$ cat src/rtl/vending_change_dispenser.sv
// Change dispenser: pays out an amount owed (half-yuan units) through a one-yuan
// and a half-yuan hopper. Define DISPENSE_RETRY_EN to allow one re-drive per coin.
module vending_change_dispenser #(
  parameter int PULSE_CYCLES   = 4,
  parameter int TIMEOUT_CYCLES = 16
) (
  input  logic       sys_clk,
  input  logic       sys_rst_n,
  input  logic       pi_req,
  input  logic [3:0] pi_amount,
  input  logic       pi_hopper_ack,
  input  logic       pi_clear,
  output logic       po_drive_one,
  output logic       po_drive_half,
  output logic       po_busy,
  output logic       po_done,
  output logic       po_fault,
  output logic [3:0] po_remaining
);

  localparam int CNT_MAX = (PULSE_CYCLES > TIMEOUT_CYCLES) ? PULSE_CYCLES : TIMEOUT_CYCLES;
  localparam int CNT_W   = $clog2(CNT_MAX + 1);

  localparam logic [CNT_W-1:0] PULSE_LAST   = CNT_W'(PULSE_CYCLES - 1);
  localparam logic [CNT_W-1:0] TIMEOUT_LAST = CNT_W'(TIMEOUT_CYCLES - 1);

  typedef enum logic [2:0] {
    S_IDLE     = 3'd0,
    S_SELECT   = 3'd1,
    S_DRIVE    = 3'd2,
    S_WAIT_ACK = 3'd3,
    S_DONE     = 3'd4,
    S_FAULT    = 3'd5
  } state_t;

  state_t           state, state_d;
  logic [CNT_W-1:0] cnt, cnt_d;
  logic             coin_one, coin_one_d;
  logic [3:0]       remaining_d;
  logic             drive_one_d, drive_half_d, busy_d, done_d, fault_d;

`ifdef DISPENSE_RETRY_EN
  // Set once the current coin has used up its single re-drive.
  logic retried, retried_d;
`endif

  always_comb begin
    // NOTE: every variable driven here gets a default first, so no branch
    // can leave one unassigned and infer a latch.
    state_d     = state;
    cnt_d       = cnt;
    coin_one_d  = coin_one;
    remaining_d = po_remaining;
`ifdef DISPENSE_RETRY_EN
    retried_d   = retried;
`endif

    case (state)
      S_IDLE: begin
        if (pi_req) begin
          remaining_d = pi_amount;
          state_d     = S_SELECT;
        end
      end

      S_SELECT: begin
        cnt_d = '0;
`ifdef DISPENSE_RETRY_EN
        retried_d = 1'b0;
`endif
        if (po_remaining == 4'd0) begin
          state_d = S_DONE;
        end else begin
          coin_one_d = (po_remaining >= 4'd2);
          state_d    = S_DRIVE;
        end
      end

      S_DRIVE: begin
        if (cnt == PULSE_LAST) begin
          cnt_d   = '0;
          state_d = S_WAIT_ACK;
        end else begin
          cnt_d = cnt + 1'b1;
        end
      end

      S_WAIT_ACK: begin
        // An acknowledge in the last waiting cycle still counts the coin.
        if (pi_hopper_ack) begin
          remaining_d = po_remaining - (coin_one ? 4'd2 : 4'd1);
          state_d     = S_SELECT;
        end else if (cnt == TIMEOUT_LAST) begin
`ifdef DISPENSE_RETRY_EN
          if (!retried) begin
            retried_d = 1'b1;
            cnt_d     = '0;
            state_d   = S_DRIVE;
          end else begin
            state_d = S_FAULT;
          end
`else
          state_d = S_FAULT;
`endif
        end else begin
          cnt_d = cnt + 1'b1;
        end
      end

      S_DONE: state_d = S_IDLE;

      S_FAULT: begin
        if (pi_clear) begin
          remaining_d = 4'd0;
          state_d     = S_IDLE;
        end
      end

      default: state_d = S_IDLE;
    endcase

    // Outputs are derived from the next state so they can be registered
    // and still line up with the state they describe.
    busy_d       = (state_d != S_IDLE);
    drive_one_d  = (state_d == S_DRIVE) && coin_one_d;
    drive_half_d = (state_d == S_DRIVE) && !coin_one_d;
    done_d       = (state_d == S_DONE);
    fault_d      = (state_d == S_FAULT);
  end

  // NOTE: sequential state is written with non-blocking assignments only, so
  // every register samples the pre-edge values regardless of statement order.
  always_ff @(posedge sys_clk or negedge sys_rst_n) begin
    if (!sys_rst_n) begin
      state         <= S_IDLE;
      cnt           <= '0;
      coin_one      <= 1'b0;
      po_remaining  <= 4'd0;
      po_drive_one  <= 1'b0;
      po_drive_half <= 1'b0;
      po_busy       <= 1'b0;
      po_done       <= 1'b0;
      po_fault      <= 1'b0;
`ifdef DISPENSE_RETRY_EN
      retried       <= 1'b0;
`endif
    end else begin
      state         <= state_d;
      cnt           <= cnt_d;
      coin_one      <= coin_one_d;
      po_remaining  <= remaining_d;
      po_drive_one  <= drive_one_d;
      po_drive_half <= drive_half_d;
      po_busy       <= busy_d;
      po_done       <= done_d;
      po_fault      <= fault_d;
`ifdef DISPENSE_RETRY_EN
      retried       <= retried_d;
`endif
    end
  end

endmodule

$ cat config.mk
export PLATFORM = asap7
export DESIGN_NAME = vending_change_dispenser
export DESIGN_NICKNAME = d
export VERILOG_FILES = /design/src/rtl/vending_change_dispenser.sv
export SDC_FILE = /design/constraint.sdc
export NUM_CORES = 1
export LEC_CHECK = 0
export ABC_CLOCK_PERIOD_IN_PS = 521
export BUFFER_PORTS_ARGS = -buffer_cell BUFx2_ASAP7_75t_R
export CAP_MARGIN = 20
export CORE_MARGIN = 0.5
export CORE_UTILIZATION = 30
export CORNER = BC
export CTS_BUF_LIST = BUFx16f_ASAP7_75t_R
export DETAILED_ROUTE_END_ITERATION = 7
export PLACE_DENSITY_LB_ADDON = 0.1
export SYNTH_ARGS = -nofsm -noshare
export SYNTH_HDL_FRONTEND = slang
export SYNTH_SLANG_ARGS = --single-unit
$ cat constraint.sdc
# times in ps, capacitances in fF
create_clock -name sys_clk -period 521 [get_ports sys_clk]
set_input_delay 78.15 -clock sys_clk [delete_from_list [all_inputs] [get_ports sys_clk]]
set_output_delay 78.15 -clock sys_clk [all_outputs]
set_load 2 [all_outputs]
== Yosys cells after proc, flatten, opt, wreduce, memory -nomap -nowiden ==
Index checks and enable logic that the tools add are counted.

* Mux-type cells: 18
* Multiply operators: 0
* Equal/unequal tests: 14
* Shifts and indexed selects: 0
* Divide/modulo/power cells: 0
* Reductions and logical operators: 10
* Order comparisons: 1
* Bitwise operators: 0
* $add $sub $neg: 2

{| class="wikitable"
|+ Operators with widths
! cell !! number
|-
| two-way mux 3 bit || 6
|-
| two-way mux 5 bit || 3
|-
| one-hot mux 3 bit (5 select lines) || 1
|-
| one-hot mux 5 bit (3 select lines) || 1
|-
| two-way mux 4 bit || 3
|-
| one-hot mux 4 bit (3 select lines) || 1
|-
| != test 2 bit (second input constant) || 5
|-
| equality test 3 x 2 -> 1 bit (second input constant) || 3
|-
| equality test 3 bit (second input constant) || 3
|-
| nonzero test 3 bit || 3
|-
| adder 5 x 1 -> 5 bit (second input constant) || 1
|-
| equality test 5 x 2 -> 1 bit (second input constant) || 1
|-
| equality test 5 x 4 -> 1 bit (second input constant) || 1
|-
| >= comparator 4 x 2 -> 1 bit (second input constant) || 1
|-
| logical NOT 4 bit || 1
|-
| AND reduction 4 bit || 1
|-
| subtractor 4 x 2 -> 4 bit || 1
|-
| equality test 3 x 1 -> 1 bit (second input constant) || 1
|-
| logical NOT 3 bit || 1
|-
| AND reduction 3 bit || 1
|-
| logical AND 1 bit || 2
|-
| two-way mux 1 bit || 2
|-
| two-way mux 2 bit || 1
|-
| logical NOT 1 bit || 1
|}

* Bits in read-only memories: 0
* Logic and storage cells: 54
* Output and inout port bits: 9
* RAM bits: 0
* Bits of input ports: 9
* Latch bits: 0
* Register bits after elaboration: 18
* Memories kept: 0

== Depth between registers and ports, before layout ==
Gate-level depths: netlist (run 1).

* Word-level depth: 6
* Mapped depth: 6
* Gate-level depth less buffers: 5

== Least setup slack after synthesis (run 1) ==
Ideal clock, no wire load.

* Kind: input to register
* From: in pi_hopper_ack
* To: reg po_drive_half
* Setup time: 14.9 ps
* Path slack: 345.7 ps
* Data required time: 506.1 ps
* Arrival time: 160.5 ps
* Buffers on the path: 1
* Cell stages on the path: 5
* Path through: INVx1 AND3x1 AO222x2 BUFx6f AND3x1

* Word-level cells in the longest chain between the ends: 4

{| class="wikitable"
|+ Ends and longest elaborated chain
! what !! line !! source
|-
| from (decl) || 11 || <nowiki>input logic pi_hopper_ack,</nowiki>
|-
| two-way mux 3 bit || 90 || <nowiki>if (pi_hopper_ack) begin</nowiki>
|-
| one-hot mux 3 bit (5 select lines) || 58 || <nowiki>case (state)</nowiki>
|-
| net state_d[1] || 36 || <nowiki>state_t state, state_d;</nowiki>
|-
| equality test 3 x 2 -> 1 bit || 126 || <nowiki>drive_half_d = (state_d == S_DRIVE) && !coin_one_d;</nowiki>
|-
| logical AND 1 bit || 126 ||
|-
| net drive_half_d || 40 || <nowiki>logic drive_one_d, drive_half_d, busy_d, done_d, fault_d;</nowiki>
|-
| to (signal assigned) || 153 || <nowiki>po_drive_half <= drive_half_d;</nowiki>
|-
| to (decl) || 14 || <nowiki>output logic po_drive_half,</nowiki>
|}

The timed path passes the listed nets, and every way through them passes these cells.
A chain may end at the register's enable or synchronous reset.

== Worst setup path in the final report (run 1) ==
* From: reg state[2]
* To: reg cnt[1]

* Word-level cells in the longest chain between the ends: 3
* Elaborated cells between the ends (all ways): 8
* Those cells by class: eq/ne: 5; mux: 1; reduce/logical: 2

{| class="wikitable"
|+ Ends and longest elaborated chain
! what !! line !! source
|-
| from (decl) || 36 ||
|-
| from (signal assigned) || 148 || <nowiki>state <= state_d;</nowiki>
|-
| equality test 3 x 2 -> 1 bit / equality test 3 x 1 -> 1 bit (equally long branches) || 58 ||
|-
| != test 2 bit (no source line) / nonzero test 3 bit (equally long branches) || -- ||
|-
| AND reduction 3 bit (no source line) || -- ||
|-
| to (signal assigned) || 149 || <nowiki>cnt <= cnt_d;</nowiki>
|-
| to (decl) || 37 || <nowiki>logic [CNT_W-1:0] cnt, cnt_d;</nowiki>
|}

Parallel ways exist; a longest one is shown, timed or not.

==> flow_summary.ini, run 1 <==
[outcome]
status = finished clean

[clocking]
clockRootBuffer = BUFx16f
post-cts-setup-buffer-count = 0
cts_made_buffers = 3
cts_resized = 0
cts_hold_repair.buffers = 0
clk_latency_ps = 29
clk_pin_slew_ps = 8
htree_levels = 1
cts_buffer_depth = 2
cts_tree = built
numClockSinks = 18

[worst_setup_path]
path_class = reg2reg
cp_max_fo = 18
cp-end-kind = flop
critPathLaunchType = flop
crit_required_ps = 536
cp.arrival_ps = 222

[logic_synthesis]
synth_top_area_share_pct = 39.43
async_reset_ff_share_pct = 100.0
yosys_warnings = 1
synthCells = 129
synth_seq_cells = 18
yosysTopAreaCell = DFFASRHQNx1
syn_area_um2 = 17.31
synth.area.top_cells = DFFASRHQNx1 (39%), AO32x1 (6.1%), INVx1 (6.1%), AND3x1 (4.5%), OA211x2 (4.0%)
synth_ff_type = DFFASRHQNx1
syn_area_per_cell_um2 = 0.1342
ys_types = 33
seq_area_frac_synth_pct = 39.43

[timing]
fmax_ghz = 4.833
tns_ps = 0
fin_skew_ps = 1.613
setup_viol = 0
worst_hold_slack_ps = 49.38
slew_headroom_pct = 66.47
fin_crit_sh_pct = 39.71
report.final.hold_viol_count = 0
layout_setup_ws_ps = 314.1
period_needed_ps = 206.9
rsz0062_at_grt = no
tightest_slew_ps = 107.3
slew_violations = 0

[power_and_ir_drop]
switching_share_pct = 39.42
power_switching_uw = 132.2
combPwrFrac_pct = 46.0
p_clk_share_pct = 22.4
p_seq_share_pct = 31.6
p_int_uw = 203.2
powerDensity_nw_per_um2 = 15730
peakVddDrop_v = 0.002678
total_power_uw = 335.4
p_leak_uw = 0.009771

[global_route]
grt_overflow = 0
first_global_vias = 1215
grt_max_degree = 19
track_usage_pct = 6.363
grt_pass1_wl_um = 603

[cells_and_area]
instances_no_fill = 215
diodes = 0
drive_gt1_share_pct = 26.71
num-nets-final = 171
area_growth_syn_to_layout_pct = 23.17

[routing]
dr.pass1.iters = 2
wl_m3_um = 173
drt_wl_total_um = 363
routedWlPerCell_um = 1.688
drtIter0Drc = 37
postRouteAntennaNets = 0
drc_errors = 0
wl_m2_um = 157
vias = 1350
viasPerCell = 6.279
wl_m4_um = 24

[die]
die_h_um = 8.595
core_area_um2 = 54.72
std_cell_rows = 27
io_pins = 18
initial_core_util_pct = 31.63
die_area_um2 = 73.87
die_x_um = 8.595

[min_path]
hold_class = reg2reg

[place]
place_inst = 211
dp_worst_setup_slack_ps = 316.1
gp_congestion = 0.5061
portBuffers = 17
dpl.hpwl_um = 271.2

[run]
cap_violations = 0
-- worst max-delay path, cell delays in order, from the launching register on --
cell and delay, ps:
DFFASRHQNx1 82, INVx1 27, OR3x1 37, OA211x2 33, OAI22x1 10
-- power by group through the flow --
stage | Combinational, uW | Sequential, uW | Clock (uW)
floorplan | 154 | 89.1 | 0
global placement | 155 | 106 | 0
detailed placement | 154 | 107 | 0
CTS | 155 | 106 | 76.6
global route | 162 | 108 | 77.8
finish | 154 | 106 | 75.2
-- synthesized netlist by cell type (2+ instances only) --
master        n
AND2x2        6
AND3x1        9
AND4x1        5
AO21x1        4
AO221x1       2
AO22x1        5
AO32x1        9
BUFx2         3
DFFASRHQNx1  18
INVx1        24
NAND2x1       7
NOR2x1        3
NOR3x1        2
OA211x2       6
OAI21x1       3
OR2x2         3
OR3x1         3
OR4x1         2
-- cell usage in the layout (no fill, tap or decap), drive strengths merged, types with 2 or more instances in the layout --
cell / Yosys / layout
INV: 24 / 25
BUF: 6 / 20
DFFASRHQN: 18 / 18
TIEHI: 1 / 18
AND3: 9 / 9
AO32: 9 / 9
NAND2: 7 / 7
AND2: 6 / 6
OA211: 6 / 6
AND4: 5 / 5
AO22: 5 / 5
AO21: 4 / 4
OR3: 4 / 4
NOR2: 3 / 3
OR2: 3 / 3
OAI21: 3 / 3
NOR3: 2 / 2
AO221: 2 / 2
OR4: 2 / 2
-- final timing paths --
| check | slack, ps | cells past startpoint | endpoint | start |
|---|---|---|---|---|
| worst max-delay path | 314 | 4 | cnt[1]$_DFFE_PN0P_ | state[2]$_DFF_PN0_ |
| worst min-delay path | 49 | 1 | cnt[1]$_DFFE_PN0P_ | cnt[1]$_DFFE_PN0P_ |
| worst max register to register | 314 | 4 | cnt[1]$_DFFE_PN0P_ | state[2]$_DFF_PN0_ |
| worst min register to register | 49 | 1 | cnt[1]$_DFFE_PN0P_ | cnt[1]$_DFFE_PN0P_ |
| max in group asynchronous | 448 | 1 | cnt[4]$_DFFE_PN0P_ | sys_rst_n |
| min in group asynchronous | 55 | 1 | cnt[0]$_DFFE_PN0P_ | sys_rst_n |
-- cells by family after synthesis --
logic type                Yosys count  synth area share (%)
xor gates and xnor gates            1                0.9267
other                               1                0.2527
and+or+nand+nor                    43                 23.84
buffers and inverters              30                 9.351
DFF                                18                 39.43
AOI/OAI and AO/OA                  36                 26.20
-- through the flow --
| stage | area [um^2] | utilization [%] |
|---|---|---|
| 2_1_floorplan | 18.05 | - |
| 4_1_cts | 21.32 | 38.96 |
| 6_report | 21.32 | 38.96 |
| 5_1_grt | 21.32 | 38.96 |
| 3_3_place_gp | 20.30 | 37.09 |
| 3_5_place_dp | 20.30 | 37.09 |
-- area by class of cell --
| class | instances | area [um^2] |
|---|---|---|
| well taps | 54 | 1.575 |
| tie cells | 18 | 0.7873 |
| inverters | 24 | 1.050 |
| clock buffers | 3 | 0.9623 |
| multi-input cells | 80 | 8.821 |
| clock inverters | 1 | 0.05832 |
| fillers | 300 | 33.40 |
| flip-flops and latches | 18 | 6.823 |
| repair buffers | 17 | 1.239 |
-- sequential cells by signal, indices dropped and copies added (netlist names) --
| signal | cells |
|---|---|
| coin_one | 1 |
| cnt | 5 |
| state | 3 |
| po_remaining | 4 |
| po_done | 1 |
| po_busy | 1 |
| po_fault | 1 |
| po_drive_half | 1 |
| po_drive_one | 1 |
-- routing by layer --
| layer | GRT usage, % | share of wire, % | up-vias |
|---|---|---|---|
| M1 | - | - | 510 |
| M2 | 15.35 | 43 | 767 |
| M3 | 11.82 | 48 | 62 |
| M4 | 1.924 | 6.6 | 11 |
| M5 | 1.840 | 2.2 | 0 |
| M6 | 0 | 0 | 0 |
| M7 | 0 | 0 | - |
Note: power is estimated with default switching activity, not from simulation.
==> run 2, diff against run 1 <==
Settings changed: ABC_CLOCK_PERIOD_IN_PS 521 to 165.
Clock period 521 ps to 165 ps, I/O delays scaled along.
==> run 2 against run 1 <==
Net effect: the flow now finishes with violations (negative setup slack); maximum frequency grew 25%; total power grew to 3.6 times the previous value; design area grew 11%; first-iteration DRC count shrank 8.1%; setup slack lost 320 ps; utilization grew 4.5 points; critical path type unchanged.
==> flow_summary.ini, run 2 (synthesized netlist as in run 1, its figures left out) <==
[outcome]
status = finished, violations left
violations = negative setup slack

[min_path]
hold_class = in2async

[die]
initial_core_util_pct = 31.63
die_x_um = 8.595
die_h_um = 8.595
core_area_um2 = 54.72
die_area_um2 = 73.87
io_pins = 18
std_cell_rows = 27

[timing]
layout_setup_ws_ps = -0.9225
slew_violations = 0
fmax_ghz = 6.027
rsz0062_at_grt = yes
fin_crit_sh_pct = 100.6
period_needed_ps = 165.9
setup_viol = 4
report.final.hold_viol_count = 0
fin_skew_ps = 1.365
tns_ps = -1.645
slew_headroom_pct = 81.14
tightest_slew_ps = 60.35

[routing]
routedWlPerCell_um = 1.571
drtIter0Drc = 34
drt_wl_total_um = 377
wl_m3_um = 181
viasPerCell = 6.217
drc_errors = 0
wl_m4_um = 34
vias = 1492
dr.pass1.iters = 2
postRouteAntennaNets = 0
wl_m2_um = 155

[cells_and_area]
top_register = cnt
diodes = 0
drive_gt1_share_pct = 38.17
fin_area_um2 = 23.77
reg_top3 = cnt (5), po_remaining (4), state (3)
area_growth_syn_to_layout_pct = 37.32
num-nets-final = 196
largest_reg_flops = 5
final_common_cell = INVx1
nFillCells = 297
final_core_util_pct = 43.43
most-common-layout-cells = INVx1 (23), BUFx3 (22), DFFASRHQNx1 (18), TIEHIx1 (18), BUFx2 (17)

[worst_setup_path]
cp.arrival_ps = 179
path_class = reg2reg
cp-end-kind = flop
cp_max_fo = 9
slowest_delay_ps = 42
crit_chain = BUFx6f > OR2x2 > OR3x2 > OA211x2 > OAI22x1
critical_path_buf_inv_count = 1
crit_required_ps = 179
slowest_stage = DFFASRHQNx1
critPathTopFamily = simple AND/OR/NAND/NOR gates
critPathLaunchType = flop

[clocking]
clk_pin_slew_ps = 8
numClockSinks = 18
cts_made_buffers = 3
clockRootBuffer = BUFx16f
cts_buffer_depth = 2
htree_levels = 1
clk_latency_ps = 28
cts_tree = built

[power_and_ir_drop]
power_switching_uw = 456.9
p_int_uw = 765.1
combPwrFrac_pct = 57.9
p_clk_share_pct = 19.3
switching_share_pct = 37.39
peakVddDrop_v = 0.009021
p_leak_uw = 0.01262
p_seq_share_pct = 22.8
powerDensity_nw_per_um2 = 51420

[global_route]
first_global_vias = 1379
grt_overflow = 0
track_usage_pct = 6.588
grt_pass1_wl_um = 623
grt_max_degree = 19

[place]
portBuffers = 17
dp_worst_setup_slack_ps = -4.333
placed_area_um2 = 22.48
gp_congestion = 0.5363
dpl.hpwl_um = 290.2

[run]
cap_violations = 0
[run 2: final timing paths]
kind                                     from                           to  slack (ps)  cells past startpoint
max                        state[0]$_DFF_PN0_           cnt[1]$_DFFE_PN0P_        -0.9                      5
min                                 sys_rst_n           cnt[0]$_DFFE_PN0P_           3                      1
max reg2reg                state[0]$_DFF_PN0_           cnt[1]$_DFFE_PN0P_        -0.9                      5
min reg2reg                cnt[1]$_DFFE_PN0P_           cnt[1]$_DFFE_PN0P_          58                      2
max in group asynchronous           sys_rst_n      po_drive_half$_DFF_PN0_         147                      1
min in group sys_clk             pi_amount[1]  po_remaining[1]$_DFFE_PN0P_          24                      3
[run 2: area by class of cell]
cell class / instances / area, um^2 / area share, %
Clock buffer: 3 / 0.9623 / 4.049
Clock inverter: 1 / 0.05832 / 0.2454
Inverter: 24 / 1.064 / 4.479
Multi-Input combinational cell: 80 / 8.894 / 37.42
Sequential cell: 18 / 6.823 / 28.71
Tap cell: 54 / 1.575 / 6.626
Tie cell: 18 / 0.7873 / 3.313
Timing Repair Buffer: 42 / 3.601 / 15.15
[run 2: worst register-to-register path: cells and delay by family, from the launching register on]
kind                   cells  stage delay (ps)
AO/OA/AOI/OAI              2               41
buffers and inverters      1               19
flip-flops                 1               42
AND/OR/NAND/NOR            2               51
[run 2: per-stage QoR]
stage	power, uW	cells	hold slack [ps]
final	1222	240	3.121
after CTS	1220	240	4.214
after global placement	967.1	234	33.12
after detailed placement	965.5	234	33.59
after floorplan	770.5	146	7.846
after global routing	1264	240	4.251
[run 2: per-layer routing]
| layer | vias to the layer above | global-route usage (%) | part of all wire, % |
|---|---|---|---|
| M1 | 560 | - | - |
| M2 | 822 | 15.71 | 41 |
| M3 | 101 | 12.66 | 48 |
| M4 | 9 | 1.814 | 9.0 |
| M5 | 0 | 1.725 | 1.6 |
| M6 | 0 | 0 | 0 |
| M7 | - | 0 | 0 |
[run 2: timing repair]
action | in CTS | in global routing
setup buffers | 2 | 0
hold buffers | 0 | 0
cloned | 0 | 0
endpoints found under the setup margin | 6 | 6
resized for setup | 2 | 1
pin swaps | 2 | 3
[run 2: power groups by stage]
stage / logic, uW / registers (uW) / clock network [uW]
finish: 708 / 278 / 236
global route: 739 / 283 / 243
CTS: 704 / 278 / 238
detailed placement: 687 / 279 / 0
global placement: 688 / 279 / 0
floorplan: 489 / 282 / 0
==> run 3, diff against run 2 <==
Settings changed: CELL_PAD_IN_SITES_DETAIL_PLACEMENT set to 1, CELL_PAD_IN_SITES_GLOBAL_PLACEMENT set to 2.
==> run 3 against run 2 <==
Net effect: the flow still finishes with violations (negative setup slack); total power grew 0.41%; clock-buffer cell count is the same; critical endpoint is now po_busy$_DFF_PN0_; flip-flop and latch count is the same; highest routed layer unchanged; die area is the same; wire length grew 5.6%; critical path depth grew 1; non-clock buffer count shrank 2; via count shrank 2.3%; sequential power is essentially flat.
==> flow_summary.ini, run 3 (synthesized netlist as in run 1, its figures left out) <==
[die]
core_area_um2 = 54.72
die_h_um = 8.595
initial_core_util_pct = 31.63
die_area_um2 = 73.87
std_cell_rows = 27
io_pins = 18
die_x_um = 8.595

[power_and_ir_drop]
total_power_uw = 1227
peakVddDrop_v = 0.009184
p_leak_uw = 0.01272
powerDensity_nw_per_um2 = 51730

[routing]
vias = 1457
routedWlPerCell_um = 1.672
drc_errors = 0
drtIter0Drc = 35
postRouteAntennaNets = 0
viasPerCell = 6.122
wl_m3_um = 190
drt_wl_total_um = 398
dr.pass1.iters = 2
wl_m2_um = 174
wl_m4_um = 25

[timing]
fmax_ghz = 5.971
fin_skew_ps = 1.339
report.final.hold_viol_count = 0
fin_crit_sh_pct = 101.5
tightest_slew_ps = 60.78
period_needed_ps = 167.5
rsz0062_at_grt = yes
worst_hold_slack_ps = 3.354
layout_setup_ws_ps = -2.480
setup_viol = 6
tns_ps = -6.444
slew_violations = 0
slew_headroom_pct = 81.01

[cells_and_area]
largest_reg_flops = 5
area_growth_syn_to_layout_pct = 37.07
reg_top3 = cnt (5), po_remaining (4), state (3)
diodes = 0
num-nets-final = 194
top_register = cnt
final_common_cell = INVx1
most-common-layout-cells = INVx1 (23), DFFASRHQNx1 (18), TIEHIx1 (18), BUFx2 (17), BUFx3 (17)
drive_gt1_share_pct = 37.50
nFillCells = 366

[clocking]
clockRootBuffer = BUFx16f
clk_pin_slew_ps = 8
cts_tree = built
numClockSinks = 18
clk_latency_ps = 29
htree_levels = 1
cts_buffer_depth = 2
cts_hold_repair.buffers = 0
cts_made_buffers = 3

[global_route]
track_usage_pct = 7.010
m2_usage_pct = 17.30
grt_pass1_wl_um = 664
first_global_vias = 1394
grt_overflow = 0
grt_busiest_layer = M2
m4_usage_pct = 1.759
grt.m3_usage_pct = 13.30
grt_max_degree = 19

[outcome]
violations = negative setup slack
status = finished, violations left

[worst_setup_path]
path_class = reg2reg
critical_path_buf_inv_count = 2
critPathLaunchType = flop
slowest_delay_ps = 42
crit_required_ps = 180
cp-end-kind = flop
cp_max_fo = 9
cp.arrival_ps = 183
slowest_stage = DFFASRHQNx1
crit_chain = BUFx6f > AND3x1 > AND5x1 > NOR3x1 > INVx1 > OR3x2
critPathTopFamily = simple AND/OR/NAND/NOR gates

[place]
gp_congestion = 0.5136
dpl.hpwl_um = 304.6
portBuffers = 17

[run]
cap_violations = 0

[min_path]
hold_class = in2async
==> run 3: worst register-to-register path, stage delays in order (launching register included) <==
cell	delay (ps)
DFFASRHQNx1	42
BUFx6f	18
AND3x1	22
AND5x1	33
NOR3x1	16
INVx1	11
OR3x2	13
==> run 3: final cells by class <==
cell class	instances	area (um^2)	area share [%]
repair buffers	40	3.601	15.18
flip-flops and latches	18	6.823	28.76
clock inverters	1	0.05832	0.2459
inverters	24	1.064	4.487
multi-input cells	80	8.850	37.31
well taps	54	1.575	6.638
tie cells	18	0.7873	3.319
clock buffers	3	0.9623	4.057
==> run 3: repair_timing <==
| action | CTS | global route |
|---|---|---|
| setup buffers | 3 | 0 |
| setup endpoints to repair | 6 | 8 |
| pin swaps | 0 | 1 |
| gates resized for setup | 3 | 1 |
==> run 3: worst paths after layout <==
check / from / to / slack [ps] / cells past startpoint
setup / recovery: state[0]$_DFF_PN0_ / po_busy$_DFF_PN0_ / -2 / 6
hold / removal: sys_rst_n / cnt[3]$_DFFE_PN0P_ / 3 / 1
setup reg to reg: state[0]$_DFF_PN0_ / po_busy$_DFF_PN0_ / -2 / 6
hold reg to reg: cnt[1]$_DFFE_PN0P_ / cnt[1]$_DFFE_PN0P_ / 57 / 2
max in group asynchronous: sys_rst_n / state[0]$_DFF_PN0_ / 148 / 1
min in group sys_clk: pi_amount[1] / po_remaining[1]$_DFFE_PN0P_ / 23 / 3
==> run 3: per-layer routing <==
layer	vias up	share of wire [%]
M1	556	-
M3	63	48
M5	0	1.8
M7	-	0
M2	826	44
M6	0	0
M4	12	6.3
==> run 3: metrics by stage <==
| stage | instances | util, % | worst slack [ps] | area [um^2] |
|---|---|---|---|---|
| after global routing | 238 | 43.35 | -6.174 | 23.72 |
| final | 238 | 43.35 | -2.480 | 23.72 |
| after CTS | 238 | 43.33 | -2.629 | 23.71 |
| after floorplan | 146 | - | -5.592 | 18.08 |
| after global placement | 231 | 40.71 | -1.145 | 22.28 |
| after detailed placement | 231 | 40.71 | -3.173 | 22.28 |
==> run 3: report_power, final <==
| group | internal [uW] | switching [uW] |
|---|---|---|
| sequential | 226 | 54.8 |
| clock | 168 | 72.8 |
| combinational | 373 | 332 |
